This run uses the IHP SG13G2 PDK with a modified .lib file. The gates' delay, capacitance and power values were changed, so the results differ from those of the original IHP SG13G2. The other PDK files (.lef, .gds, wire RC) are unchanged.

### src/rtl/multi_slave_bridge_if.sv
// CPU-side and slave-side bus of the multi-slave bridge.
// Modports: master = bridge, slave = peripherals, cpu = CPU.
interface multi_slave_bridge_if #(
  parameter int N_SLV  = 4,
  parameter int ADDR_W = 32,
  parameter int DATA_W = 32
);
  logic                      cpu_req;
  logic                      cpu_wen;
  logic [ADDR_W-1:0]         cpu_addr;
  logic [DATA_W-1:0]         cpu_wdata;
  logic [DATA_W-1:0]         cpu_rdata;
  logic                      cpu_done;
  logic                      cpu_stall;
  logic                      cpu_err;
  logic [N_SLV-1:0]          slv_sel;
  logic                      slv_wen;
  logic [ADDR_W-1:0]         slv_addr;
  logic [DATA_W-1:0]         slv_wdata;
  logic [N_SLV*DATA_W-1:0]   slv_rdata;
  logic [N_SLV-1:0]          slv_ack;

  modport master (
    input  cpu_req, cpu_wen, cpu_addr, cpu_wdata,
    output cpu_rdata, cpu_done, cpu_stall, cpu_err,
    output slv_sel, slv_wen, slv_addr, slv_wdata,
    input  slv_rdata, slv_ack
  );

  modport slave (
    input  slv_sel, slv_wen, slv_addr, slv_wdata,
    output slv_rdata, slv_ack
  );

  modport cpu (
    output cpu_req, cpu_wen, cpu_addr, cpu_wdata,
    input  cpu_rdata, cpu_done, cpu_stall, cpu_err
  );
endinterface

### src/rtl/multi_slave_bridge.sv
// CPU-to-peripheral bridge: window decode, req/ack handshake with timeout, unmapped-address error.
// Optional BRIDGE_ERR_LOG_EN adds err_addr/err_cnt/err_clr error logging.
module multi_slave_bridge #(
  parameter int                      N_SLV   = 4,
  parameter int                      ADDR_W  = 32,
  parameter int                      DATA_W  = 32,
  parameter int                      TIMEOUT = 15,
  parameter logic [N_SLV*ADDR_W-1:0] BASE    = '0,
  parameter logic [N_SLV*ADDR_W-1:0] MASK    = '0
) (
  input  logic                 clk_from_cpu,
  input  logic                 rst_from_cpu,
`ifdef BRIDGE_ERR_LOG_EN
  output logic [ADDR_W-1:0]    err_addr,
  output logic [7:0]           err_cnt,
  input  logic                 err_clr,
`endif
  multi_slave_bridge_if.master bus
);

  typedef enum logic [1:0] {IDLE, REQ, RESP} state_t;

  state_t            state;
  logic [7:0]        cnt;
  logic [N_SLV-1:0]  hit_oh;
  logic              any_hit;
  logic              ack_sel;
  logic [DATA_W-1:0] rdata_sel;

  function automatic logic [7:0] sat_inc(input logic [7:0] v);
    return (v == 8'hFF) ? v : v + 8'd1;
  endfunction

  // Lowest-index window wins when windows overlap.
  always_comb begin
    hit_oh  = '0;
    any_hit = 1'b0;
    for (int i = 0; i < N_SLV; i++) begin
      if (!any_hit &&
          ((bus.cpu_addr & MASK[i*ADDR_W +: ADDR_W]) == BASE[i*ADDR_W +: ADDR_W])) begin
        hit_oh[i] = 1'b1;
        any_hit   = 1'b1;
      end
    end
  end

  always_comb begin
    rdata_sel = '0;
    for (int i = 0; i < N_SLV; i++) begin
      if (bus.slv_sel[i]) rdata_sel = bus.slv_rdata[i*DATA_W +: DATA_W];
    end
  end

  assign ack_sel       = |(bus.slv_ack & bus.slv_sel);
  assign bus.cpu_stall = bus.cpu_req & ~bus.cpu_done;

  always_ff @(posedge clk_from_cpu or posedge rst_from_cpu) begin
    if (rst_from_cpu) begin
      state         <= IDLE;
      cnt           <= '0;
      bus.slv_sel   <= '0;
      bus.slv_wen   <= 1'b0;
      bus.slv_addr  <= '0;
      bus.slv_wdata <= '0;
      bus.cpu_rdata <= '0;
      bus.cpu_done  <= 1'b0;
      bus.cpu_err   <= 1'b0;
    end else begin
      bus.cpu_done <= 1'b0;
      case (state)
        IDLE: begin
          if (bus.cpu_req) begin
            bus.slv_addr  <= bus.cpu_addr;
            bus.slv_wdata <= bus.cpu_wdata;
            bus.slv_wen   <= bus.cpu_wen & any_hit;
            cnt           <= '0;
            if (any_hit) begin
              bus.slv_sel <= hit_oh;
              state       <= REQ;
            end else begin
              bus.cpu_rdata <= '0;
              bus.cpu_err   <= 1'b1;
              bus.cpu_done  <= 1'b1;
              state         <= RESP;
            end
          end
        end
        REQ: begin
          // An ack arriving on the last allowed cycle still completes without error.
          if (ack_sel) begin
            bus.cpu_rdata <= bus.slv_wen ? '0 : rdata_sel;
            bus.cpu_err   <= 1'b0;
            bus.cpu_done  <= 1'b1;
            bus.slv_sel   <= '0;
            bus.slv_wen   <= 1'b0;
            cnt           <= '0;
            state         <= RESP;
          end else if (cnt == 8'(TIMEOUT - 1)) begin
            bus.cpu_rdata <= '1;
            bus.cpu_err   <= 1'b1;
            bus.cpu_done  <= 1'b1;
            bus.slv_sel   <= '0;
            bus.slv_wen   <= 1'b0;
            cnt           <= '0;
            state         <= RESP;
          end else begin
            cnt <= cnt + 8'd1;
          end
        end
        RESP: begin
          bus.slv_sel <= '0;
          cnt         <= '0;
          state       <= IDLE;
        end
        default: state <= IDLE;
      endcase
    end
  end

`ifdef BRIDGE_ERR_LOG_EN
  // Logged during the done cycle; slv_addr still holds the failing address then.
  always_ff @(posedge clk_from_cpu or posedge rst_from_cpu) begin
    if (rst_from_cpu) begin
      err_addr <= '0;
      err_cnt  <= '0;
    end else if (err_clr) begin
      err_addr <= '0;
      err_cnt  <= '0;
    end else if (bus.cpu_done && bus.cpu_err) begin
      err_addr <= bus.slv_addr;
      err_cnt  <= sat_inc(err_cnt);
    end
  end
`endif

endmodule

### src/flat_wrapper.sv
// flat-port wrapper written by rule: the top's interface ports become plain ports
module multi_slave_bridge_flat 
#(
  parameter int                      N_SLV   = 4,
  parameter int                      ADDR_W  = 32,
  parameter int                      DATA_W  = 32,
  parameter int                      TIMEOUT = 15,
  parameter logic [N_SLV*ADDR_W-1:0] BASE    = '0,
  parameter logic [N_SLV*ADDR_W-1:0] MASK    = '0
)
  (clk_from_cpu, rst_from_cpu, bus_cpu_req, bus_cpu_wen, bus_cpu_addr, bus_cpu_wdata, bus_cpu_rdata, bus_cpu_done, bus_cpu_stall, bus_cpu_err, bus_slv_sel, bus_slv_wen, bus_slv_addr, bus_slv_wdata, bus_slv_rdata, bus_slv_ack);
  multi_slave_bridge_if #(.N_SLV(N_SLV), .ADDR_W(ADDR_W), .DATA_W(DATA_W)) bus_i ();
  input  logic clk_from_cpu;
  input  logic rst_from_cpu;
  input wire logic [$bits(bus_i.cpu_req)-1:0] bus_cpu_req;
  input wire logic [$bits(bus_i.cpu_wen)-1:0] bus_cpu_wen;
  input wire logic [$bits(bus_i.cpu_addr)-1:0] bus_cpu_addr;
  input wire logic [$bits(bus_i.cpu_wdata)-1:0] bus_cpu_wdata;
  output wire logic [$bits(bus_i.cpu_rdata)-1:0] bus_cpu_rdata;
  output wire logic [$bits(bus_i.cpu_done)-1:0] bus_cpu_done;
  output wire logic [$bits(bus_i.cpu_stall)-1:0] bus_cpu_stall;
  output wire logic [$bits(bus_i.cpu_err)-1:0] bus_cpu_err;
  output wire logic [$bits(bus_i.slv_sel)-1:0] bus_slv_sel;
  output wire logic [$bits(bus_i.slv_wen)-1:0] bus_slv_wen;
  output wire logic [$bits(bus_i.slv_addr)-1:0] bus_slv_addr;
  output wire logic [$bits(bus_i.slv_wdata)-1:0] bus_slv_wdata;
  input wire logic [$bits(bus_i.slv_rdata)-1:0] bus_slv_rdata;
  input wire logic [$bits(bus_i.slv_ack)-1:0] bus_slv_ack;
  assign bus_i.cpu_req = bus_cpu_req;
  assign bus_i.cpu_wen = bus_cpu_wen;
  assign bus_i.cpu_addr = bus_cpu_addr;
  assign bus_i.cpu_wdata = bus_cpu_wdata;
  assign bus_cpu_rdata = bus_i.cpu_rdata;
  assign bus_cpu_done = bus_i.cpu_done;
  assign bus_cpu_stall = bus_i.cpu_stall;
  assign bus_cpu_err = bus_i.cpu_err;
  assign bus_slv_sel = bus_i.slv_sel;
  assign bus_slv_wen = bus_i.slv_wen;
  assign bus_slv_addr = bus_i.slv_addr;
  assign bus_slv_wdata = bus_i.slv_wdata;
  assign bus_i.slv_rdata = bus_slv_rdata;
  assign bus_i.slv_ack = bus_slv_ack;
  multi_slave_bridge #(.N_SLV(N_SLV), .ADDR_W(ADDR_W), .DATA_W(DATA_W), .TIMEOUT(TIMEOUT), .BASE(BASE), .MASK(MASK)) u_core (.clk_from_cpu(clk_from_cpu), .rst_from_cpu(rst_from_cpu), .bus(bus_i));
endmodule
### config.mk
export PLATFORM = ihp-sg13g2
export DESIGN_NAME = multi_slave_bridge_flat
export DESIGN_NICKNAME = d
export VERILOG_FILES = /design/src/rtl/multi_slave_bridge_if.sv /design/src/rtl/multi_slave_bridge.sv /design/src/flat_wrapper.sv
export SDC_FILE = /design/constraint.sdc
export NUM_CORES = 1
export LEC_CHECK = 0
export ABC_CLOCK_PERIOD_IN_PS = 3100
export BUFFER_PORTS_ARGS = -buffer_cell sg13g2_buf_1
export CORE_ASPECT_RATIO = 1.75
export CORE_MARGIN = 18
export CORE_UTILIZATION = 45
export DETAILED_ROUTE_END_ITERATION = 16
export GPL_ROUTABILITY_DRIVEN = 0
export LIB_FILES = /design/modified/sg13g2_stdcell_typ_1p20V_25C.lib
export PLACE_DENSITY_LB_ADDON = 0.3
export RECOVER_POWER = 100
export SYNTH_ARGS = -nofsm -noshare
export SYNTH_HDL_FRONTEND = slang
export SYNTH_SLANG_ARGS = --single-unit
### constraint.sdc
create_clock -name clk_from_cpu -period 3.1 [get_ports clk_from_cpu]
set_input_delay 0.155 -clock clk_from_cpu [delete_from_list [all_inputs] [get_ports clk_from_cpu]]
set_output_delay 0.155 -clock clk_from_cpu [all_outputs]
set_load 0.02 [all_outputs]
### ihp-sg13g2_excerpts/config.mk
# Excerpt of ihp-sg13g2/config.mk
# The design's config.mk overrides what is set with ?=.
export DONT_USE_CELLS += \
sg13g2_lgcp_1 \
sg13g2_sighold \
sg13g2_slgcp_1 \
sg13g2_dfrbp_2
export IO_PLACER_V ?= Metal2
export IO_PLACER_H ?= Metal3
export MIN_ROUTING_LAYER    ?= Metal2
export MAX_ROUTING_LAYER    ?= Metal5
### ihp-sg13g2_excerpts/tech.lef
# Excerpt of ihp-sg13g2/lef/sg13g2_tech.lef
LAYER Metal2
  TYPE ROUTING ;
  DIRECTION VERTICAL ;
  PITCH 0.48 ;
  WIDTH 0.20 ;
END Metal2
LAYER Metal3
  TYPE ROUTING ;
  DIRECTION HORIZONTAL ;
  PITCH 0.42 ;
  WIDTH 0.20 ;
END Metal3
LAYER Metal4
  TYPE ROUTING ;
  DIRECTION VERTICAL ;
  PITCH 0.48 ;
  WIDTH 0.20 ;
END Metal4
LAYER Metal5
  TYPE ROUTING ;
  DIRECTION HORIZONTAL ;
  PITCH 0.42 ;
  WIDTH 0.20 ;
END Metal5
# Excerpt of ihp-sg13g2/lef/sg13g2_stdcell.lef
SITE CoreSite
  CLASS CORE ;
  SIZE 0.48 BY 3.78 ;
END CoreSite
### ihp-sg13g2_excerpts/setRC.tcl
# Excerpt of ihp-sg13g2/setRC.tcl
# Resistance in kohm and capacitance in pF, per um of wire. Final timing uses extracted values instead.
set_layer_rc -layer Metal2 -resistance 2.53519E-03 -capacitance 1.69121E-04
set_layer_rc -layer Metal3 -resistance 1.54329E-03 -capacitance 1.82832E-04
set_layer_rc -layer Metal4 -resistance 6.31424E-04 -capacitance 1.66454E-04
set_layer_rc -layer Metal5 -resistance 6.84051E-04 -capacitance 8.57431E-05
set_wire_rc -signal -resistance 2.07259E-03 -capacitance 1.73072E-04
set_wire_rc -clock -resistance 2.48603E-03 -capacitance 1.44812E-04
### ihp-sg13g2_excerpts/modified/cells.lib
/* modified .lib: these are not the original PDK's values */
/* Excerpt of the modified library that the flow read. It holds, for a selection of cell families,
   the type with the most total area after synthesis of run 1. Some cells of the worst setup path
   after synthesis of run 1 are included. Delay tables are given for some arcs of that path, cut to
   the rows and columns near its slews and loads. The other tables are samples, cut to their first
   index points. Everything else is left out. */
/* /design/modified/sg13g2_stdcell_typ_1p20V_25C.lib (modified) */
library (sg13g2_stdcell_typ_1p20V_25C) {
  delay_model : table_lookup;
  capacitive_load_unit (1,pf);
  leakage_power_unit : "1pW";
  time_unit : "1ns";
  voltage_unit : "1V";
  nom_voltage : 1.2;
  power_lut_template (POWER_7x7ds1) {
    variable_1 : input_transition_time;
    variable_2 : total_output_net_capacitance;
  }
  lu_table_template (TIMING_DELAY_7x7ds1) {
    variable_1 : input_net_transition;
    variable_2 : total_output_net_capacitance;
  }
  power_lut_template (passive_POWER_7x1ds1) {
    variable_1 : input_transition_time;
  }
  cell (sg13g2_a21oi_1) {
    area : 9.072;
    cell_leakage_power : 67.5414;
    pin (Y) {
      direction : "output";
      function : "!((A1*A2)+B1)";
      timing () {
        related_pin : "A1";
        timing_sense : negative_unate;
        timing_type : combinational;
        cell_rise (TIMING_DELAY_7x7ds1) {
          index_1 ("0.0186, 0.0966, 0.174");
          index_2 ("0.001, 0.0234");
          values ( \
            "0.0534776, 0.203721", \
            "0.0828185, 0.240725", \
            "0.0988797, 0.271835" \
          );
        }
      }
      internal_power () {
        related_pin : "B1";
        rise_power (POWER_7x7ds1) {
          index_1 ("0.0186, 0.0966");
          index_2 ("0.001, 0.0234");
          values ( \
            "0.00169768, 0.0020364", \
            "0.00165268, 0.00184801" \
          );
        }
      }
    }
    pin (A1) {
      direction : "input";
      capacitance : 0.00265225;
      rise_capacitance : 0.00262761;
      fall_capacitance : 0.00267689;
    }
    pin (A2) {
      direction : "input";
      capacitance : 0.00268355;
      rise_capacitance : 0.00272432;
      fall_capacitance : 0.00264278;
    }
    pin (B1) {
      direction : "input";
      capacitance : 0.0025329;
      rise_capacitance : 0.00259494;
      fall_capacitance : 0.00247086;
    }
  }
  cell (sg13g2_and4_1) {
    area : 14.5152;
    cell_leakage_power : 176.214;
    pin (X) {
      direction : "output";
      function : "(A*B*C*D)";
      timing () {
        related_pin : "D";
        timing_sense : positive_unate;
        timing_type : combinational;
        cell_rise (TIMING_DELAY_7x7ds1) {
          index_1 ("0.0186, 0.0966, 0.174");
          index_2 ("0.001, 0.0234");
          values ( \
            "0.209503, 0.333772", \
            "0.251428, 0.376272", \
            "0.28222, 0.408633" \
          );
        }
      }
    }
    pin (A) {
      direction : "input";
      capacitance : 0.00248826;
      rise_capacitance : 0.00247422;
      fall_capacitance : 0.0025023;
    }
    pin (B) {
      direction : "input";
      capacitance : 0.00262058;
      rise_capacitance : 0.00265677;
      fall_capacitance : 0.00258438;
    }
    pin (C) {
      direction : "input";
      capacitance : 0.00261575;
      rise_capacitance : 0.00266172;
      fall_capacitance : 0.00256978;
    }
    pin (D) {
      direction : "input";
      capacitance : 0.00262411;
      rise_capacitance : 0.00267999;
      fall_capacitance : 0.00256822;
    }
  }
  cell (sg13g2_buf_1) {
    area : 7.2576;
    cell_leakage_power : 68.3965;
    pin (X) {
      direction : "output";
      function : "A";
    }
    pin (A) {
      direction : "input";
      capacitance : 0.0028066;
      rise_capacitance : 0.00284299;
      fall_capacitance : 0.00277022;
    }
  }
  cell (sg13g2_buf_8) {
    area : 23.5872;
    pin (X) {
      direction : "output";
      function : "A";
      timing () {
        related_pin : "A";
        timing_sense : positive_unate;
        timing_type : combinational;
        cell_rise (TIMING_DELAY_7x7ds1) {
          index_1 ("0.0186, 0.0966");
          index_2 ("0.001, 0.1872");
          values ( \
            "0.0463724, 0.10683", \
            "0.0777532, 0.139187" \
          );
        }
      }
    }
    pin (A) {
      direction : "input";
      capacitance : 0.0106216;
      rise_capacitance : 0.010799;
      fall_capacitance : 0.0104442;
    }
  }
  cell (sg13g2_dfrbpq_1) {
    area : 48.9888;
    cell_leakage_power : 285.889;
    pin (Q) {
      direction : "output";
      function : "IQ";
      timing () {
        related_pin : "CLK";
        timing_sense : non_unate;
        timing_type : rising_edge;
        cell_fall (TIMING_DELAY_7x7ds1) {
          index_1 ("0.0186, 0.0966");
          index_2 ("0.0234, 0.039");
          values ( \
            "0.181933, 0.212046", \
            "0.214762, 0.244995" \
          );
        }
      }
    }
    pin (CLK) {
      direction : "input";
      capacitance : 0.00304665;
      rise_capacitance : 0.00326629;
      fall_capacitance : 0.0027904;
      internal_power () {
        rise_power (passive_POWER_7x1ds1) {
          index_1 ("0.0186, 0.0966");
          values ( \
            "0.00894791, 0.00863501" \
          );
        }
      }
    }
    pin (D) {
      direction : "input";
      capacitance : 0.00156158;
      rise_capacitance : 0.00155048;
      fall_capacitance : 0.00157269;
    }
    pin (RESET_B) {
      direction : "input";
      capacitance : 0.00559533;
      rise_capacitance : 0.00560625;
      fall_capacitance : 0.00558622;
    }
    ff (IQ,IQN) {
      clear : "RESET_B'";
      clocked_on : "CLK";
      next_state : "D";
    }
  }
  cell (sg13g2_inv_1) {
    area : 5.4432;
    cell_leakage_power : 38.432;
    pin (Y) {
      direction : "output";
      function : "!(A)";
    }
    pin (A) {
      direction : "input";
      capacitance : 0.00286745;
      rise_capacitance : 0.0029192;
      fall_capacitance : 0.00281571;
    }
  }
  cell (sg13g2_inv_2) {
    area : 7.2576;
    pin (Y) {
      direction : "output";
      function : "!(A)";
      timing () {
        related_pin : "A";
        timing_sense : negative_unate;
        timing_type : combinational;
        cell_rise (TIMING_DELAY_7x7ds1) {
          index_1 ("0.0966, 0.174, 0.3294");
          index_2 ("0.001, 0.0468");
          values ( \
            "0.0363566, 0.136853", \
            "0.0446326, 0.172913", \
            "0.0545122, 0.229054" \
          );
        }
      }
    }
    pin (A) {
      direction : "input";
      capacitance : 0.00567488;
      rise_capacitance : 0.0057764;
      fall_capacitance : 0.00557335;
    }
  }
  cell (sg13g2_mux2_1) {
    area : 18.144;
    cell_leakage_power : 182.291;
    pin (X) {
      direction : "output";
      function : "(!S*A0)+(S*A1)";
      timing () {
        related_pin : "A0";
        timing_sense : positive_unate;
        timing_type : combinational;
        cell_rise (TIMING_DELAY_7x7ds1) {
          index_1 ("0.0186, 0.0966, 0.174");
          index_2 ("0.001, 0.0234, 0.039");
          values ( \
            "0.0902045, 0.170837, 0.221519", \
            "0.130753, 0.211765, 0.262558", \
            "0.158346, 0.240378, 0.291334" \
          );
        }
      }
      internal_power () {
        related_pin : "S";
        rise_power (POWER_7x7ds1) {
          index_1 ("0.0186, 0.0966, 0.174");
          index_2 ("0.001, 0.0234");
          values ( \
            "0.0104383, 0.010876", \
            "0.0103332, 0.0107487", \
            "0.0102974, 0.0106314" \
          );
        }
      }
    }
    pin (A0) {
      direction : "input";
      capacitance : 0.0035591;
      rise_capacitance : 0.00361345;
      fall_capacitance : 0.00350474;
    }
    pin (A1) {
      direction : "input";
      capacitance : 0.0036923;
      rise_capacitance : 0.00374643;
      fall_capacitance : 0.00363817;
    }
    pin (S) {
      direction : "input";
      capacitance : 0.0064644;
      rise_capacitance : 0.00652364;
      fall_capacitance : 0.00640516;
    }
  }
  cell (sg13g2_nand2_1) {
    area : 7.2576;
    cell_leakage_power : 43.8726;
    pin (Y) {
      direction : "output";
      function : "!(A*B)";
      timing () {
        related_pin : "A";
        timing_sense : negative_unate;
        timing_type : combinational;
        cell_rise (TIMING_DELAY_7x7ds1) {
          index_1 ("0.0186, 0.0966, 0.174");
          index_2 ("0.001, 0.0234");
          values ( \
            "0.0224908, 0.0859917", \
            "0.0432685, 0.128218", \
            "0.0536375, 0.161675" \
          );
        }
      }
    }
    pin (A) {
      direction : "input";
      capacitance : 0.00343426;
      rise_capacitance : 0.00348389;
      fall_capacitance : 0.00338462;
    }
    pin (B) {
      direction : "input";
      capacitance : 0.00354396;
      rise_capacitance : 0.00368428;
      fall_capacitance : 0.00340364;
    }
  }
  cell (sg13g2_nor2b_1) {
    area : 9.072;
    cell_leakage_power : 130.258;
    pin (Y) {
      direction : "output";
      function : "!(A+!B_N)";
    }
    pin (A) {
      direction : "input";
      capacitance : 0.00362512;
      rise_capacitance : 0.00371675;
      fall_capacitance : 0.00353348;
    }
    pin (B_N) {
      direction : "input";
      capacitance : 0.00280975;
      rise_capacitance : 0.0028472;
      fall_capacitance : 0.00277232;
    }
  }
  cell (sg13g2_nor4_2) {
    area : 21.7728;
    pin (Y) {
      direction : "output";
      function : "!(A+B+C+D)";
      timing () {
        related_pin : "A";
        timing_sense : negative_unate;
        timing_type : combinational;
        cell_rise (TIMING_DELAY_7x7ds1) {
          index_1 ("0.0186, 0.0966");
          index_2 ("0.001, 0.0468");
          values ( \
            "0.0900752, 0.312752", \
            "0.110695, 0.333817" \
          );
        }
      }
    }
    pin (A) {
      direction : "input";
      capacitance : 0.00714101;
      rise_capacitance : 0.00705851;
      fall_capacitance : 0.0072235;
    }
    pin (B) {
      direction : "input";
      capacitance : 0.00708928;
      rise_capacitance : 0.00706776;
      fall_capacitance : 0.00711078;
    }
    pin (C) {
      direction : "input";
      capacitance : 0.00703335;
      rise_capacitance : 0.00706819;
      fall_capacitance : 0.00699852;
    }
    pin (D) {
      direction : "input";
      capacitance : 0.00686212;
      rise_capacitance : 0.00709116;
      fall_capacitance : 0.00663308;
    }
  }
  cell (sg13g2_o21ai_1) {
    area : 9.072;
    cell_leakage_power : 110.177;
    pin (Y) {
      direction : "output";
      function : "!((A1+A2)*B1)";
      timing () {
        related_pin : "A2";
        timing_sense : negative_unate;
        timing_type : combinational;
        cell_fall (TIMING_DELAY_7x7ds1) {
          index_1 ("0.0186, 0.0966, 0.174");
          index_2 ("0.001, 0.0234");
          values ( \
            "0.0353902, 0.120306", \
            "0.056309, 0.151867", \
            "0.0677442, 0.177887" \
          );
        }
      }
    }
    pin (A1) {
      direction : "input";
      capacitance : 0.00404586;
      rise_capacitance : 0.00415702;
      fall_capacitance : 0.0039347;
    }
    pin (A2) {
      direction : "input";
      capacitance : 0.00400872;
      rise_capacitance : 0.00423305;
      fall_capacitance : 0.00378439;
    }
    pin (B1) {
      direction : "input";
      capacitance : 0.00385156;
      rise_capacitance : 0.00395954;
      fall_capacitance : 0.00374357;
    }
  }
  cell (sg13g2_tielo) {
    area : 7.2576;
    cell_leakage_power : 59.005;
    pin (L_LO) {
      direction : "output";
      function : "0";
    }
  }
  cell (sg13g2_xor2_1) {
    area : 14.5152;
    cell_leakage_power : 142.309;
    pin (X) {
      direction : "output";
      function : "(A^B)";
      timing () {
        related_pin : "A";
        timing_sense : non_unate;
        timing_type : combinational;
        cell_rise (TIMING_DELAY_7x7ds1) {
          index_1 ("0.0186, 0.0966, 0.174");
          index_2 ("0.001, 0.0234, 0.039");
          values ( \
            "0.0522663, 0.169694, 0.250119", \
            "0.0777322, 0.199153, 0.27984", \
            "0.0933165, 0.223951, 0.305314" \
          );
        }
      }
    }
    pin (A) {
      direction : "input";
      capacitance : 0.00649216;
      rise_capacitance : 0.00656942;
      fall_capacitance : 0.00641487;
    }
    pin (B) {
      direction : "input";
      capacitance : 0.00580324;
      rise_capacitance : 0.00589495;
      fall_capacitance : 0.00571153;
    }
  }
}
Results with the modified .lib:
# Word level (Yosys, flattened, before mapping)
# Index checks and enable logic that the tools add are counted.
[word_totals]
reg_bits = 113
inputBits = 200
output_inout_bits = 104
word_cells = 57
[op_classes]
addsub = 1
n_eq_ne = 5
mux = 28
bitwise = 3
n_reduce_logical = 11
[ops]
columns = ["cell", "count"]
rows = [
  ["32-bit 2-to-1 mux", 7],
  ["8-bit 2-to-1 mux", 3],
  ["8-bit case mux with 3 select lines", 1],
  ["4-bit 2-to-1 mux", 3],
  ["4-bit case mux with 3 select lines", 1],
  ["8-bit by 1-bit adder with 8-bit output (second input constant)", 1],
  ["8-bit by 4-bit == test with 1-bit output (second input constant)", 1],
  ["1-bit 2-to-1 mux", 8],
  ["2-bit AND reduction", 4],
  ["2-bit 2-to-1 mux", 3],
  ["3-bit AND reduction", 2],
  ["4-bit bitwise AND", 1],
  ["2-bit case mux with 2 select lines", 1],
  ["2-bit nonzero test", 2],
  ["4-bit OR reduction", 1],
  ["3-bit by 1-bit inequality test with 1-bit output (second input constant)", 1],
  ["3-bit nonzero test", 1],
  ["2-bit by 1-bit == test with 1-bit output (second input constant)", 1],
  ["2-bit == test (second input constant)", 1],
  ["2-bit zero test", 1],
  ["2-bit inequality test (second input constant)", 1],
  ["1-bit case mux with 2 select lines", 1],
  ["1-bit bitwise AND", 1],
  ["1-bit NOT", 1],
]

# Longest topological paths before layout
# Gate-level depths: netlist of run 1.
[depth]
depth_word = 6
mapped_depth = 6

# Least setup slack after synthesis of run 1
# OpenSTA, ideal clock, no wires.
[synth_timing]
kind = "reg-to-reg"
startpoint = "reg u_core.cnt[4]"
endpoint = "reg, netlist name u_core.bus.cpu_rdata[11]"
setup_time_ps = 106
t_arrival_ps = 972
slack_ps = 2021
path_stages_with_launch = 7
period_less_slack_ps = 1079
path_cell_list = "dfrbpq_1 -> nor4_2 -> and4_1 -> o21ai_1 -> inv_2 -> buf_8 -> o21ai_1"
[synth_between]
elab_chain_len = 3
[synth_rtl]
columns = ["item", "line", "rtl"]
rows = [
  ["start: declaration", "multi_slave_bridge.sv:24", "logic [7:0] cnt;"],
  ["start signal: assignment", "multi_slave_bridge.sv:107", "cnt <= cnt + 8'd1;"],
  ["8-bit by 4-bit == test with 1-bit output", "multi_slave_bridge.sv:98", "end else if (cnt == 8'(TIMEOUT - 1)) begin"],
  ["2-bit nonzero test (no line)", "n/a", ""],
  ["2-bit AND reduction (no line)", "n/a", ""],
]
# Every way passes these cells.
# A chain may end at the register's enable or synchronous reset.

# Final worst setup path of run 1
[layout_timing]
startpoint = "reg u_core.cnt[4]"
endpoint = "reg, netlist name u_core.bus.cpu_rdata[3]"
[layout_between]
elab_chain_len = 3
[layout_rtl]
columns = ["item", "line"]
rows = [
  ["8-bit by 4-bit == test with 1-bit output", "multi_slave_bridge.sv:98"],
  ["2-bit nonzero test (no line)", "n/a"],
  ["2-bit AND reduction (no line)", "n/a"],
]
# Every way passes these cells.

# Use of the excerpt's cells after synthesis of run 1
[synth_cell_usage]
columns = ["lib_cell", "count", "total_area_um2"]
rows = [
  ["dfrbpq_1", 110, 5388.8],
  ["mux2_1", 64, 1161.2],
  ["a21oi_1", 31, 281.2],
  ["inv_1", 37, 201.4],
  ["o21ai_1", 21, 190.5],
  ["buf_1", 16, 116.1],
  ["nand2_1", 11, 79.8],
  ["and4_1", 2, 29.0],
  ["xor2_1", 2, 29.0],
  ["nor2b_1", 3, 27.2],
  ["buf_8", 1, 23.6],
  ["nor4_2", 1, 21.8],
  ["inv_2", 1, 7.3],
  ["tielo", 1, 7.3],
  ["other types (14)", 66, 761.6],
  ["total", 367, 8325.9],
]

# Cell delays on the worst setup path before layout of run 1
# OpenSTA, ideal clock, no wires.
[synth_path_start]
kind = "reg-to-reg"
launch_clock_arrival_ns = 0.0000
[synth_path_arcs]
columns = ["lib_cell", "pins", "edges", "input_slew_ns", "load_pF", "arc_delay_ns", "t_out_ns"]
rows = [
  ["dfrbpq_1", "CLK to Q", "rise to fall", 0.0000, 0.0276, 0.1823, 0.1823],
  ["nor4_2", "A to Y", "fall to rise", 0.0795, 0.0064, 0.1324, 0.3147],
  ["and4_1", "D to X", "rise to rise", 0.0952, 0.0125, 0.3148, 0.6295],
  ["o21ai_1", "A2 to Y", "rise to fall", 0.1132, 0.0196, 0.1409, 0.7705],
  ["inv_2", "A to Y", "fall to rise", 0.1211, 0.0193, 0.0826, 0.8531],
  ["buf_8", "A to X", "rise to rise", 0.0680, 0.0396, 0.0789, 0.9320],
  ["o21ai_1", "A2 to Y", "rise to fall", 0.0291, 0.0016, 0.0404, 0.9724],
]
[synth_path_end]
t_arrival_ns = 0.9724
required_ns = 2.9936
slack_ns = 2.0212

Results with the modified .lib:
==> metrics.md, run 1 <==
| Metric | Value |
|---|---|
| RSZ-0062 raised after global routing | false |
| Metal3 usage | 0.114 |
| Initial Utilization | 0.458 |
| Max Cap Violations | 0 |
| Layout Cells excl Fill | 605 |
| Main combinational cell family by area after synthesis | multiplexers |
| Violated checks | fanout limit |
| Hold wc startpoint | bus_slv_rdata[12] |
| Rel. slew slack | 0.865 |
| Vias per Instance | between 5 and 6 |
| Crit path buf inv count | 3 |
| Avg Inst Size Synth | 22.7 um2 |
| CTS Buffer Depth | 2 |
| H-tree levels | 4 |
| Most used cell, CP | buf_1 |
| Worst R2R Path Depth | 7 |
| Later-pin clock latency in the skew report | 0.27 ns |
| Critical-path top delay cell | and4_1 |
| Post-DRT Antenna Nets | 0 |
| All-Layer GR Usage | 0.0834 |
| Post-synthesis to final-layout area growth | 26.5% |
| Largest net degree at the start of global routing | 17 |
| Worst Hold Depth | 3 |
| Mapped cell area | 8330 um2 |
| Clock buffer count from CTS | 17 |
| Status | finished with violations |
| Initial DRC count | between 150 and 200 |
| Setup TNS | 0 ns |
| Share of cells above drive strength 1 | 0.0331 |
| Full die area | about 30,000 um2 |
| Simple-gate area share of the yosys netlist | 0.0466 |
| Metal4 GRT Util | 0 |
| Vias in the first global route | 3,650 |
| Core Box Area | approximately 18,000 um2 |
| CTS clk-pin slew, worst paths | about 0.030 ns |
| Drt drc | 0 |
| Post-synthesis mux area share | 0.139 |
| Post-DP HPWL | between 10,000 and 15,000 um |
| #FFs+latches synth | 110 |
| R2R Path Start | u_core.cnt[4]$_DFFE_PP0P_ |
| Number of instances in the placed design | 586 |
| DRT Pass-1 Iters | 4 |
| GR peak layer | Metal2 |
| VDD IR max | 4.46 mV |
| Critical Path RT | about 3.3 ns |
| Worst setup SP type | flip-flop |
| Endpoint class of the critical path | flip-flop |
| Fin crit period | roughly 1.6 ns |
| Metal2 Track Usage GR | 0.236 |
| Slowest stage delay, CP | about 0.42 ns |
| Initial antenna violation count | 0 |
| CP Max Fanout | 8 |
| Kind of critical path | reg2reg |
| PortBufs | ~200 |
| Net count of the finished layout | 805 |
| Die Y | 216 um |
| Post-Route WL | 18,200 um |
| Post-CTS Hold Buffers | 0 |
| Total grt overflow | 0 |
| Critical path arrival | roughly 1.7 ns |
| Post-synthesis xor/xnor area fraction | 0.00349 |
| Num tapcells | 0 |
| Worst Hold Path EP | u_core.bus.cpu_rdata[12]$_DFFE_PP0P_ |
| Hold Violations, Final | 0 |
| First-pass GRT wire length | 26,800 um |
| Crit-path cells | nor4_2 > and4_1 > o21ai_1 > buf_1 > buf_1 > buf_1 > a21oi_1 |
| Post-synthesis sequential area ratio | 0.647 |
| CTS sink count | 110 |
| Commonest non-fill, non-tap cell in the layout | buf_1 |
| # setup viols final | 0 |
| Commonest non-fill, non-tap cells in the layout | buf_1 (242), dfrbpq_1 (110), mux2_1 (64), a21oi_1 (50), inv_1 (38) |
| Max-fanout violation count | 1 |
| Die width | approximately 140 um |
| CTS Root Cell | buf_8 |
| Drt wl/cell | ~30 um |
| Filler cells | 951 |
| Fmax | 0.634 GHz |
| Leak | 498 nW |
| TritonCTS clock tree | done |
| Num rows | 47 |
| Critical path's top delay family | simple AND/OR/NAND/NOR gates |
| Syn Inst Count | 367 |
| Max-slew violations | 0 |
| Reg-to-reg endpoint | u_core.bus.cpu_rdata[3]$_DFFE_PP0P_ |
| Post-CTS setup buffers | 0 |
| Tcrit/Tclk final | 0.509 |
| HP Class | in2reg |
| Ant diodes | 0 |
| Complex-gate fraction of the synthesized area | 0.110 |
| DR vias | roughly 3,500 |
| Distinct cell type count after synthesis | 28 |
| PD cells | about 500 nW/um2 |
| Critical Path Start | u_core.cnt[4]$_DFFE_PP0P_ |
| Cell depth of the worst setup path | 7 |
| Clock Skew | 0.00289 ns |
| Ports | roughly 300 |
| Post-cts sizing count | 0 |
| Actual slew at the worst max-slew pin | ~0.34 ns |
| Synth warnings | 1 |
| Register-to-register setup slack | between 1.5 and 2 ns |
==> layer usage <==
| metal | vias up | wire (um) | part of all wire |
|---|---|---|---|
| Metal5 | - | 0 | 0 |
| Metal4 | 0 | 364 | 0.020 |
| Metal1 | 1826 | - | - |
| Metal3 | 53 | 7240 | 0.40 |
| Metal2 | 1645 | 10600 | 0.58 |
==> worst min-delay path, stage by stage <==
cell and delay (ns):
buf_1 0.04, a22oi_1 0.06, o21ai_1 0.04
==> area by class of cell <==
| class | instances | area (um2) | area share |
|---|---|---|---|
| inverter | 38 | 207 | 0.0196 |
| sequential | 110 | 5390 | 0.511 |
| tie | 3 | 21.8 | 0.00207 |
| multi-input combinational | 193 | 2400 | 0.227 |
| timing repair buffer | 242 | 1760 | 0.167 |
| clock buffer | 19 | 767 | 0.0728 |
==> Yosys cell counts (all sizes together) <==
master	n	area share
mux2	64	0.14
and4	2	0.0035
nand2	11	0.0096
a21oi	50	0.067
nor2b	3	0.0033
nand2b	2	0.0022
tielo	1	0.00087
nor4	3	0.0052
a221oi	1	0.0017
xor2	2	0.0035
nand3b	2	0.0031
and2	2	0.0022
nand3	6	0.0065
buf	25	0.027
a21o	3	0.0046
a22oi	11	0.014
dfrbpq	110	0.65
o21ai	21	0.023
inv	38	0.025
nand4	4	0.0052
nor2	3	0.0026
nor3	3	0.0033
==> state kept, by name, summed over array words and instances (netlist names) <==
name	count
u_core.state	2
u_core.bus.slv_addr	32
u_core.bus.cpu_done	1
u_core.bus.slv_sel	1
u_core.cnt	8
u_core.bus.slv_wdata	32
u_core.bus.slv_wen	1
u_core.bus.cpu_rdata	32
u_core.bus.cpu_err	1
==> worst max-delay path by stage <==
stage	to	slack [ns]
floorplan	u_core.bus.cpu_done$_DFF_PP0_	0.58
global placement	u_core.bus.cpu_rdata[26]$_DFFE_PP0P_	1.44
detailed placement	u_core.bus.cpu_rdata[3]$_DFFE_PP0P_	1.39
CTS	u_core.bus.cpu_rdata[3]$_DFFE_PP0P_	1.38
global route	u_core.bus.cpu_rdata[3]$_DFFE_PP0P_	1.36
finish	u_core.bus.cpu_rdata[3]$_DFFE_PP0P_	1.52
==> kinds of logic (layout without fill, tap and decap cells) <==
| kind of cell | after synthesis | in the layout |
|---|---|---|
| other cells | 1 | 3 |
| buf+inv | 63 | 299 |
| mux | 64 | 64 |
| flops | 110 | 110 |
| compound gates | 86 | 86 |
| simple gates | 41 | 41 |
| xor+xnor | 2 | 2 |
==> per-stage QoR <==
step | hold WS [ns] | worst slack (ns) | cell area, um2 | power, mW | util
2_1_floorplan | 0.273 | 0.579 | 8340 | 3.56 | -
3_3_place_gp | 0.256 | 1.44 | 9870 | 4.08 | 0.544
3_5_place_dp | 0.256 | 1.39 | 9870 | 4.13 | 0.544
4_1_cts | 0.0602 | 1.38 | 10600 | 5.26 | 0.586
5_1_grt | 0.0468 | 1.36 | 10500 | 5.42 | 0.580
6_report | 0.0785 | 1.52 | 10500 | 5.17 | 0.580
==> where the power goes <==
| part | switching, mW | total [mW] | internal, mW |
|---|---|---|---|
| combinational | 0.935 | 1.55 | 0.612 |
| sequential | 0.239 | 2.51 | 2.27 |
| clock | 0.429 | 1.11 | 0.682 |
| total | 1.60 | 5.17 | 3.57 |
No activity file was read; power rests on OpenSTA's default activity.
==> inputs of run 2 (changes only) <==
--- a/config.mk
+++ b/config.mk
@@ -5,11 +5,11 @@
 export SDC_FILE = /design/constraint.sdc
 export NUM_CORES = 1
 export LEC_CHECK = 0
-export ABC_CLOCK_PERIOD_IN_PS = 3100
+export ABC_CLOCK_PERIOD_IN_PS = 1400
 export BUFFER_PORTS_ARGS = -buffer_cell sg13g2_buf_1
 export CORE_ASPECT_RATIO = 1.75
 export CORE_MARGIN = 18
-export CORE_UTILIZATION = 45
+export CORE_UTILIZATION = 41
 export DETAILED_ROUTE_END_ITERATION = 16
 export GPL_ROUTABILITY_DRIVEN = 0
 export LIB_FILES = /design/modified/sg13g2_stdcell_typ_1p20V_25C.lib
==> constraint.sdc (replaced) <==
create_clock -name clk_from_cpu -period 1.4 [get_ports clk_from_cpu]
set_input_delay 0.07 -clock clk_from_cpu [delete_from_list [all_inputs] [get_ports clk_from_cpu]]
set_output_delay 0.07 -clock clk_from_cpu [all_outputs]
set_load 0.02 [all_outputs]
Results with the modified .lib:
==> run 2 against run 1 <==
  * The run ends with hold timing, fanout limit unresolved
  * Power rose by 130%
  * Clock-buffer cell count unchanged
  * First-iteration DRC count rose by 35%
  * Setup slack lost 1.4 ns
  * Flip-flop and latch count stayed put
  * Routed wire length is 9.0% higher
  * Largest power group unchanged
  * Highest routed layer unchanged
==> metrics.md, run 2 (synthesis results as in run 1) <==
| Metric | Value |
|---|---|
| Later-pin clock latency in the skew report | 0.27 ns (about the same) |
| R2R Path Start | u_core.cnt[5]$_DFFE_PP0P_ (was u_core.cnt[4]$_DFFE_PP0P_) |
| Max-slew violations | 0 (unchanged) |
| DR vias | 3,851 (was 3,524) |
| DRT Pass-1 Iters | 4 (unchanged) |
| H-tree levels | 4 (unchanged) |
| Die width | 144 um (was 139 um) |
| Worst Hold Path EP | u_core.bus.cpu_rdata[5]$_DFFE_PP0P_ (was u_core.bus.cpu_rdata[12]$_DFFE_PP0P_) |
| CP Max Fanout | 8 (unchanged) |
| Endpoint class of the critical path | flip-flop (unchanged) |
| Rel. slew slack | 0.908 (was 0.865) |
| Status | finished with violations (unchanged) |
| CTS Buffer Depth | 2 (unchanged) |
| TritonCTS clock tree | done (unchanged) |
| Critical Path RT | 1.55 ns (was 3.25 ns) |
| Clock Skew | 0.00544 ns (was 0.00289 ns) |
| PortBufs | 201 (unchanged) |
| Wl on Metal2 | 11,600 um (was 10,600 um) |
| First-pass GRT wire length | 30,300 um (was 26,800 um) |
| Worst setup SP type | flip-flop (unchanged) |
| Core Box Area | 19,800 um2 (was 18,200 um2) |
| Wire length on Metal3 | 7730 um (was 7240 um) |
| Critical-path top delay cell | and4_1 (unchanged) |
| Largest net degree at the start of global routing | 17 (unchanged) |
| Critical path's top delay family | simple AND/OR/NAND/NOR gates (unchanged) |
| CTS sink count | 110 (unchanged) |
| Violated checks | hold timing, fanout limit (was fanout limit) |
| Tcrit/Tclk final | 0.896 (was 0.509) |
| All-Layer GR Usage | 0.0844 (was 0.0834) |
| VDD IR max | 11.3 mV (was 4.46 mV) |
| Initial Utilization | 0.420 (was 0.458) |
| Initial DRC count | 238 (was 176) |
| Worst R2R Path Depth | 6 (was 7) |
| Post-cts sizing count | 0 (unchanged) |
| Fmax | 0.797 GHz (was 0.634 GHz) |
| Ant diodes | 0 (unchanged) |
| Slowest stage delay, CP | 0.32 ns (was 0.42 ns) |
| Ports | 304 (unchanged) |
| Post-DRT Antenna Nets | 0 (unchanged) |
| Max-fanout violation count | 1 (unchanged) |
| Reg-to-reg endpoint | u_core.bus.cpu_rdata[4]$_DFFE_PP0P_ (was u_core.bus.cpu_rdata[3]$_DFFE_PP0P_) |
| Die Y | 225 um (was 216 um) |
| Hold Violations, Final | 1 (was 0) |
| Worst Hold Depth | 3 (unchanged) |
| Vias per Instance | 5.63 (was 5.82) |
| Commonest non-fill, non-tap cell in the layout | buf_1 (unchanged) |
| Commonest non-fill, non-tap cells in the layout | buf_1 (250), dfrbpq_1 (110), dlygate4sd3_1 (67), mux2_1 (64), a21oi_1 (44) (was buf_1 (242), dfrbpq_1 (110), mux2_1 (64), a21oi_1 (50), inv_1 (38)) |
| CTS clk-pin slew, worst paths | 0.03 ns (about the same) |
| Initial antenna violation count | 0 (unchanged) |
| # setup viols final | 0 (unchanged) |
| Post-synthesis to final-layout area growth | 41.3% (was 26.5%) |
| Crit path buf inv count | 2 (was 3) |
| Actual slew at the worst max-slew pin | 0.232 ns (was 0.338 ns) |
| Drt wl/cell | 29.0 um (was 30.1 um) |
| Hold wc startpoint | bus_slv_rdata[5] (was bus_slv_rdata[12]) |
| Biggest regs | u_core.bus.cpu_rdata (32), u_core.bus.slv_addr (32), u_core.bus.slv_wdata (32) (unchanged) |
| Drt drc | 0 (unchanged) |
| Register-to-register setup slack | 0.15 ns (was 1.52 ns) |
| Clock buffer count from CTS | 17 (unchanged) |
| RSZ-0062 raised after global routing | false (unchanged) |
| Num tapcells | 0 (unchanged) |
| DR WL Metal4 | 538 um (was 364 um) |
| CTS Root Cell | buf_8 (unchanged) |
| Post-Route WL | 19,800 um (was 18,200 um) |
| Total grt overflow | 0 (unchanged) |
| Kind of critical path | reg2reg (unchanged) |
| Hold slack | -0.00382 ns (was 0.0785 ns) |
| Full die area | 32,300 um2 (was 30,000 um2) |
| Post-DP HPWL | 15,200 um (was 15,000 um) |
| Num rows | 49 (was 47) |
| Share of cells above drive strength 1 | 0.0453 (was 0.0331) |
| Leak | 547 nW (was 498 nW) |
| Max Cap Violations | 0 (unchanged) |
| Fin crit period | 1.25 ns (was 1.58 ns) |
| Setup TNS | 0 ns (unchanged) |
| Critical path arrival | 1.40 ns (was 1.73 ns) |
| Crit-path cells | nor4_2 > and4_1 > o21ai_1 > buf_4 > buf_2 > a21oi_1 (was nor4_2 > and4_1 > o21ai_1 > buf_1 > buf_1 > buf_1 > a21oi_1) |
| Vias in the first global route | 4,045 (was 3,650) |
| HP Class | in2reg (unchanged) |
| PD cells | 990 nW/um2 (was 491 nW/um2) |
| Net count of the finished layout | 884 (was 805) |
-- run 2: changes by cell type in the layout (fill, tap and decap cells not counted), sizes merged --
cell | before | now
buf | 261 | 273
dlygate4sd3 | 0 | 67
-- run 2: cell type report --
type	count	area [um2]
clock buffer	19	767
timing repair buffer	321	2950
multi-input combinational	193	2430
fill	978	8060
sequential	110	5390
tie	3	21.8
inverter	38	209
-- run 2: stage by stage --
step           power (mW)  instances  area [um2]  worst slack [ns]  utilization
6_report             11.6        684       11800             0.146        0.593
5_1_grt              12.2        684       11800            0.0358        0.593
4_1_cts              11.8        683       11800            0.0996        0.598
3_5_place_dp         9.18        597        9990             0.103        0.504
3_3_place_gp         9.07        597        9990             0.156        0.504
2_1_floorplan        7.86        369        8340            0.0330            -
-- run 2: per-layer routing --
metal	part of all wire	GRT usage	vias to the layer above
Metal5	0	0	-
Metal1	-	-	1984
Metal2	0.58	0.233	1778
Metal3	0.39	0.115	89
Metal4	0.027	0	0
-- run 2: worst reg2reg max path: cells and delay by family (launching register included) --
family / cells / stage delay [ns]
AOI/OAI and AO/OA: 2 / 0.25
buffers and inverters: 2 / 0.21
DFF: 1 / 0.19
and+or+nand+nor: 2 / 0.47
-- run 2: power by group --
part | internal (mW) | switching, mW
registers | 5.03 | 0.543
clock network | 1.51 | 0.947
logic | 1.47 | 2.14
total | 8.02 | 3.63
-- run 2: worst max-delay path by stage --
stage	cells after the start	end	slack (ns)	start
CTS	6	u_core.bus.cpu_rdata[2]$_DFFE_PP0P_	0.1	u_core.cnt[4]$_DFFE_PP0P_
global placement	6	u_core.bus.cpu_rdata[7]$_DFFE_PP0P_	0.16	u_core.cnt[5]$_DFFE_PP0P_
global route	6	u_core.bus.cpu_rdata[26]$_DFFE_PP0P_	0.04	u_core.cnt[4]$_DFFE_PP0P_
floorplan	1	u_core.bus.cpu_done$_DFF_PP0_	0.03	rst_from_cpu
detailed placement	6	u_core.bus.cpu_rdata[2]$_DFFE_PP0P_	0.10	u_core.cnt[5]$_DFFE_PP0P_
finish	6	u_core.bus.cpu_rdata[4]$_DFFE_PP0P_	0.15	u_core.cnt[5]$_DFFE_PP0P_
-- run 2: timing repair --
item | CTS | global route
endpoints found under the setup margin | 0 | 2
setup buffers | 0 | 1
hold endpoints to repair | 67 | 0
hold buffers | 67 | 0
==> inputs of run 3 (changes only) <==
--- a/config.mk
+++ b/config.mk
@@ -8,7 +8,7 @@
 export ABC_CLOCK_PERIOD_IN_PS = 1400
 export BUFFER_PORTS_ARGS = -buffer_cell sg13g2_buf_1
 export CORE_ASPECT_RATIO = 1.75
-export CORE_MARGIN = 18
+export CORE_MARGIN = 20
 export CORE_UTILIZATION = 41
 export DETAILED_ROUTE_END_ITERATION = 16
 export GPL_ROUTABILITY_DRIVEN = 0
Results with the modified .lib:
==> run 3 against run 2 <==
  * The run ends with fanout limit unresolved
  * Sequential share of layout area decreased by 0.39 points
  * Final cell count increased by 0.73%
  * Via count decreased by 1.2%
  * Register-to-register slack got worse by 0.02 ns
  * Die area increased by 4.6%
  * Largest cell class unchanged
  * Largest power group unchanged
  * Highest routed layer unchanged
==> metrics.md, run 3 (synthesis results as in run 1) <==
| Metric | Value |
|---|---|
| Post-DP HPWL | 15,400 um (was 15,200 um) |
| Rel. slew slack | 0.896 (was 0.908) |
| VDD IR max | 7.90 mV (was 11.3 mV) |
| DR vias | 3,803 (was 3,851) |
| Core Box Area | 19,900 um2 (was 19,800 um2) |
| H-tree levels | 4 (unchanged) |
| R2R Path Start | u_core.cnt[4]$_DFFE_PP0P_ (was u_core.cnt[5]$_DFFE_PP0P_) |
| Die Y | 229 um (was 225 um) |
| Endpoint class of the critical path | flip-flop (unchanged) |
| Wire length on Metal3 | 8390 um (was 7730 um) |
| Status | finished with violations (unchanged) |
| Crit-path cells | nor4_2 > and4_1 > o21ai_1 > inv_1 > buf_2 > o21ai_1 (was nor4_2 > and4_1 > o21ai_1 > buf_4 > buf_2 > a21oi_1) |
| Clock Skew | 0.00257 ns (was 0.00544 ns) |
| Ports | 304 (unchanged) |
| Internal | 8.01 mW (was 8.02 mW) |
| Worst Hold Depth | 3 (unchanged) |
| Post-CTS setup buffers | 0 (unchanged) |
| DR WL Metal4 | 192 um (was 538 um) |
| CTS sink count | 110 (unchanged) |
| CP Max Fanout | 8 (unchanged) |
| RSZ-0062 raised after global routing | false (unchanged) |
| Critical path arrival | 1.43 ns (was 1.40 ns) |
| Critical Path RT | 1.56 ns (was 1.55 ns) |
| Kind of critical path | reg2reg (unchanged) |
| Violated checks | fanout limit (was hold timing, fanout limit) |
| Pre-CTS setup slack | 0.129 ns (was 0.103 ns) |
| Drt drc | 0 (unchanged) |
| DRT Pass-1 Iters | 4 (unchanged) |
| Fin crit period | 1.28 ns (was 1.25 ns) |
| Leak | 546 nW (was 547 nW) |
| First-pass GRT wire length | 30,200 um (was 30,300 um) |
| PD cells | 982 nW/um2 (was 990 nW/um2) |
| Num tapcells | 0 (unchanged) |
| Initial DRC count | 134 (was 238) |
| Drt wl/cell | 29.5 um (was 29.0 um) |
| Post-DRT Antenna Nets | 0 (unchanged) |
| Sw Pwr | 3.64 mW (was 3.63 mW) |
| Commonest non-fill, non-tap cell in the layout | buf_1 (unchanged) |
| Worst R2R Path Depth | 6 (unchanged) |
| Ant diodes | 0 (unchanged) |
| Slowest stage delay, CP | 0.32 ns (about the same) |
| Post-Route WL | 20,300 um (was 19,800 um) |
| Final Cell Area | 11,900 um2 (was 11,800 um2) |
| Hold Violations, Final | 0 (was 1) |
| Wl on Metal2 | 11,700 um (was 11,600 um) |
| Clock group share of total power | 0.212 (was 0.211) |
| Most used cell, CP | o21ai_1 |
| Seq pwr share | 0.478 (was 0.479) |
| Actual slew at the worst max-slew pin | 0.262 ns (was 0.232 ns) |
| Logic pwr share | 0.310 (about the same) |
| Vias in the first global route | 4,110 (was 4,045) |
| TritonCTS clock tree | done (unchanged) |
| Worst setup SP type | flip-flop (unchanged) |
| CTS Root Cell | buf_8 (unchanged) |
| Initial Utilization | 0.418 (was 0.420) |
| CTS clk-pin slew, worst paths | 0.03 ns (about the same) |
| Post-synthesis to final-layout area growth | 42.5% (was 41.3%) |
| Die width | 148 um (was 144 um) |
| Vias per Instance | 5.52 (was 5.63) |
| Tcrit/Tclk final | 0.912 (was 0.896) |
| Fmax | 0.783 GHz (was 0.797 GHz) |
| Setup TNS | 0 ns (unchanged) |
| Max-fanout violation count | 1 (unchanged) |
| Later-pin clock latency in the skew report | 0.26 ns (was 0.27 ns) |
| Largest net degree at the start of global routing | 17 (unchanged) |
| # setup viols final | 0 (unchanged) |
| Num rows | 49 (unchanged) |
| PnR Total Power | 11.7 mW (was 11.6 mW) |
| Full die area | 33,800 um2 (was 32,300 um2) |
| Biggest regs | u_core.bus.cpu_rdata (32), u_core.bus.slv_addr (32), u_core.bus.slv_wdata (32) (unchanged) |
| Net count of the finished layout | 889 (was 884) |
| Hold wc startpoint | bus_slv_rdata[10] (was bus_slv_rdata[5]) |
| Initial antenna violation count | 0 (unchanged) |
| Reg-to-reg endpoint | u_core.bus.cpu_rdata[19]$_DFFE_PP0P_ (was u_core.bus.cpu_rdata[4]$_DFFE_PP0P_) |
| Critical-path top delay cell | and4_1 (unchanged) |
| Worst Hold Path EP | u_core.bus.cpu_rdata[10]$_DFFE_PP0P_ (was u_core.bus.cpu_rdata[5]$_DFFE_PP0P_) |
| Share of cells above drive strength 1 | 0.0377 (was 0.0453) |
| Max-slew violations | 0 (unchanged) |
| CTS Buffer Depth | 2 (unchanged) |
| PortBufs | 201 (unchanged) |
| All-Layer GR Usage | 0.0824 (was 0.0844) |
| Register-to-register setup slack | 0.12 ns (was 0.15 ns) |
| Hold slack | 0.00514 ns (was -0.00382 ns) |
| HP Class | in2reg (unchanged) |
| Clock buffer count from CTS | 17 (unchanged) |
| Switching portion of total power | 0.312 (about the same) |
| Max Cap Violations | 0 (unchanged) |
| Setup slack after layout | 0.123 ns (was 0.146 ns) |
| Placed inst area | 9950 um2 (was 9990 um2) |
| Total grt overflow | 0 (unchanged) |
| Commonest non-fill, non-tap cells in the layout | buf_1 (248), dfrbpq_1 (110), dlygate4sd3_1 (76), mux2_1 (64), a21oi_1 (46) (was buf_1 (250), dfrbpq_1 (110), dlygate4sd3_1 (67), mux2_1 (64), a21oi_1 (44)) |
[run 3: how the worst max path moves through the flow]
stage / from / slack, ns / endpoint / depth (start not counted)
after floorplan: rst_from_cpu / 0.03 / u_core.bus.cpu_done$_DFF_PP0_ / 1
after global placement: u_core.cnt[4]$_DFFE_PP0P_ / 0.15 / u_core.bus.cpu_rdata[15]$_DFFE_PP0P_ / 6
after detailed placement: u_core.cnt[4]$_DFFE_PP0P_ / 0.13 / u_core.bus.cpu_rdata[22]$_DFFE_PP0P_ / 6
after CTS: u_core.cnt[4]$_DFFE_PP0P_ / 0.12 / u_core.bus.cpu_rdata[15]$_DFFE_PP0P_ / 6
after global routing: u_core.cnt[4]$_DFFE_PP0P_ / 0.04 / u_core.bus.cpu_rdata[30]$_DFFE_PP0P_ / 6
final: u_core.cnt[4]$_DFFE_PP0P_ / 0.12 / u_core.bus.cpu_rdata[19]$_DFFE_PP0P_ / 6
[run 3: what timing repair did]
| item | CTS | global route |
|---|---|---|
| hold buffers | 76 | 0 |
| hold endpoints to repair | 76 | 0 |
| gates resized for setup | 0 | 0 |
[run 3: worst max-delay path, delay by kind of cell, from the launching register on]
family,cells,cell delay (ns)
buffers and inverters,2,0.30
and+or+nand+nor,2,0.47
AOI/OAI and AO/OA,2,0.19
DFF,1,0.21
[run 3: final cells by class]
| class | instances | area [um2] |
|---|---|---|
| fillers | 987 | 8050 |
| flip-flops and latches | 110 | 5390 |
| repair buffers | 326 | 3060 |
| multi-input cells | 193 | 2420 |
| clock buffers | 19 | 767 |
| inverters | 38 | 207 |
| tie cells | 3 | 21.8 |
[run 3: layer usage]
layer | part of all wire | GRT usage | up-vias
Metal1 | - | - | 1988
Metal2 | 0.58 | 0.225 | 1767
Metal3 | 0.41 | 0.118 | 48
Metal4 | 0.0095 | 0 | 0
Metal5 | 0 | 0 | -
[run 3: stage by stage]
stage                     instances  utilization
after floorplan                 369            -
after global placement          594        0.499
after detailed placement        594        0.499
after CTS                       689        0.600
after global routing            689        0.596
final                           689        0.596
[run 3: power by group through the flow]
| stage | Combinational [mW] | Clock [mW] | Sequential (mW) |
|---|---|---|---|
| finish | 3.61 | 2.47 | 5.57 |
| global route | 3.93 | 2.63 | 5.70 |
| CTS | 3.69 | 2.52 | 5.58 |
| detailed placement | 3.58 | 0 | 5.58 |
| global placement | 3.51 | 0 | 5.57 |
| floorplan | 1.58 | 0 | 6.28 |
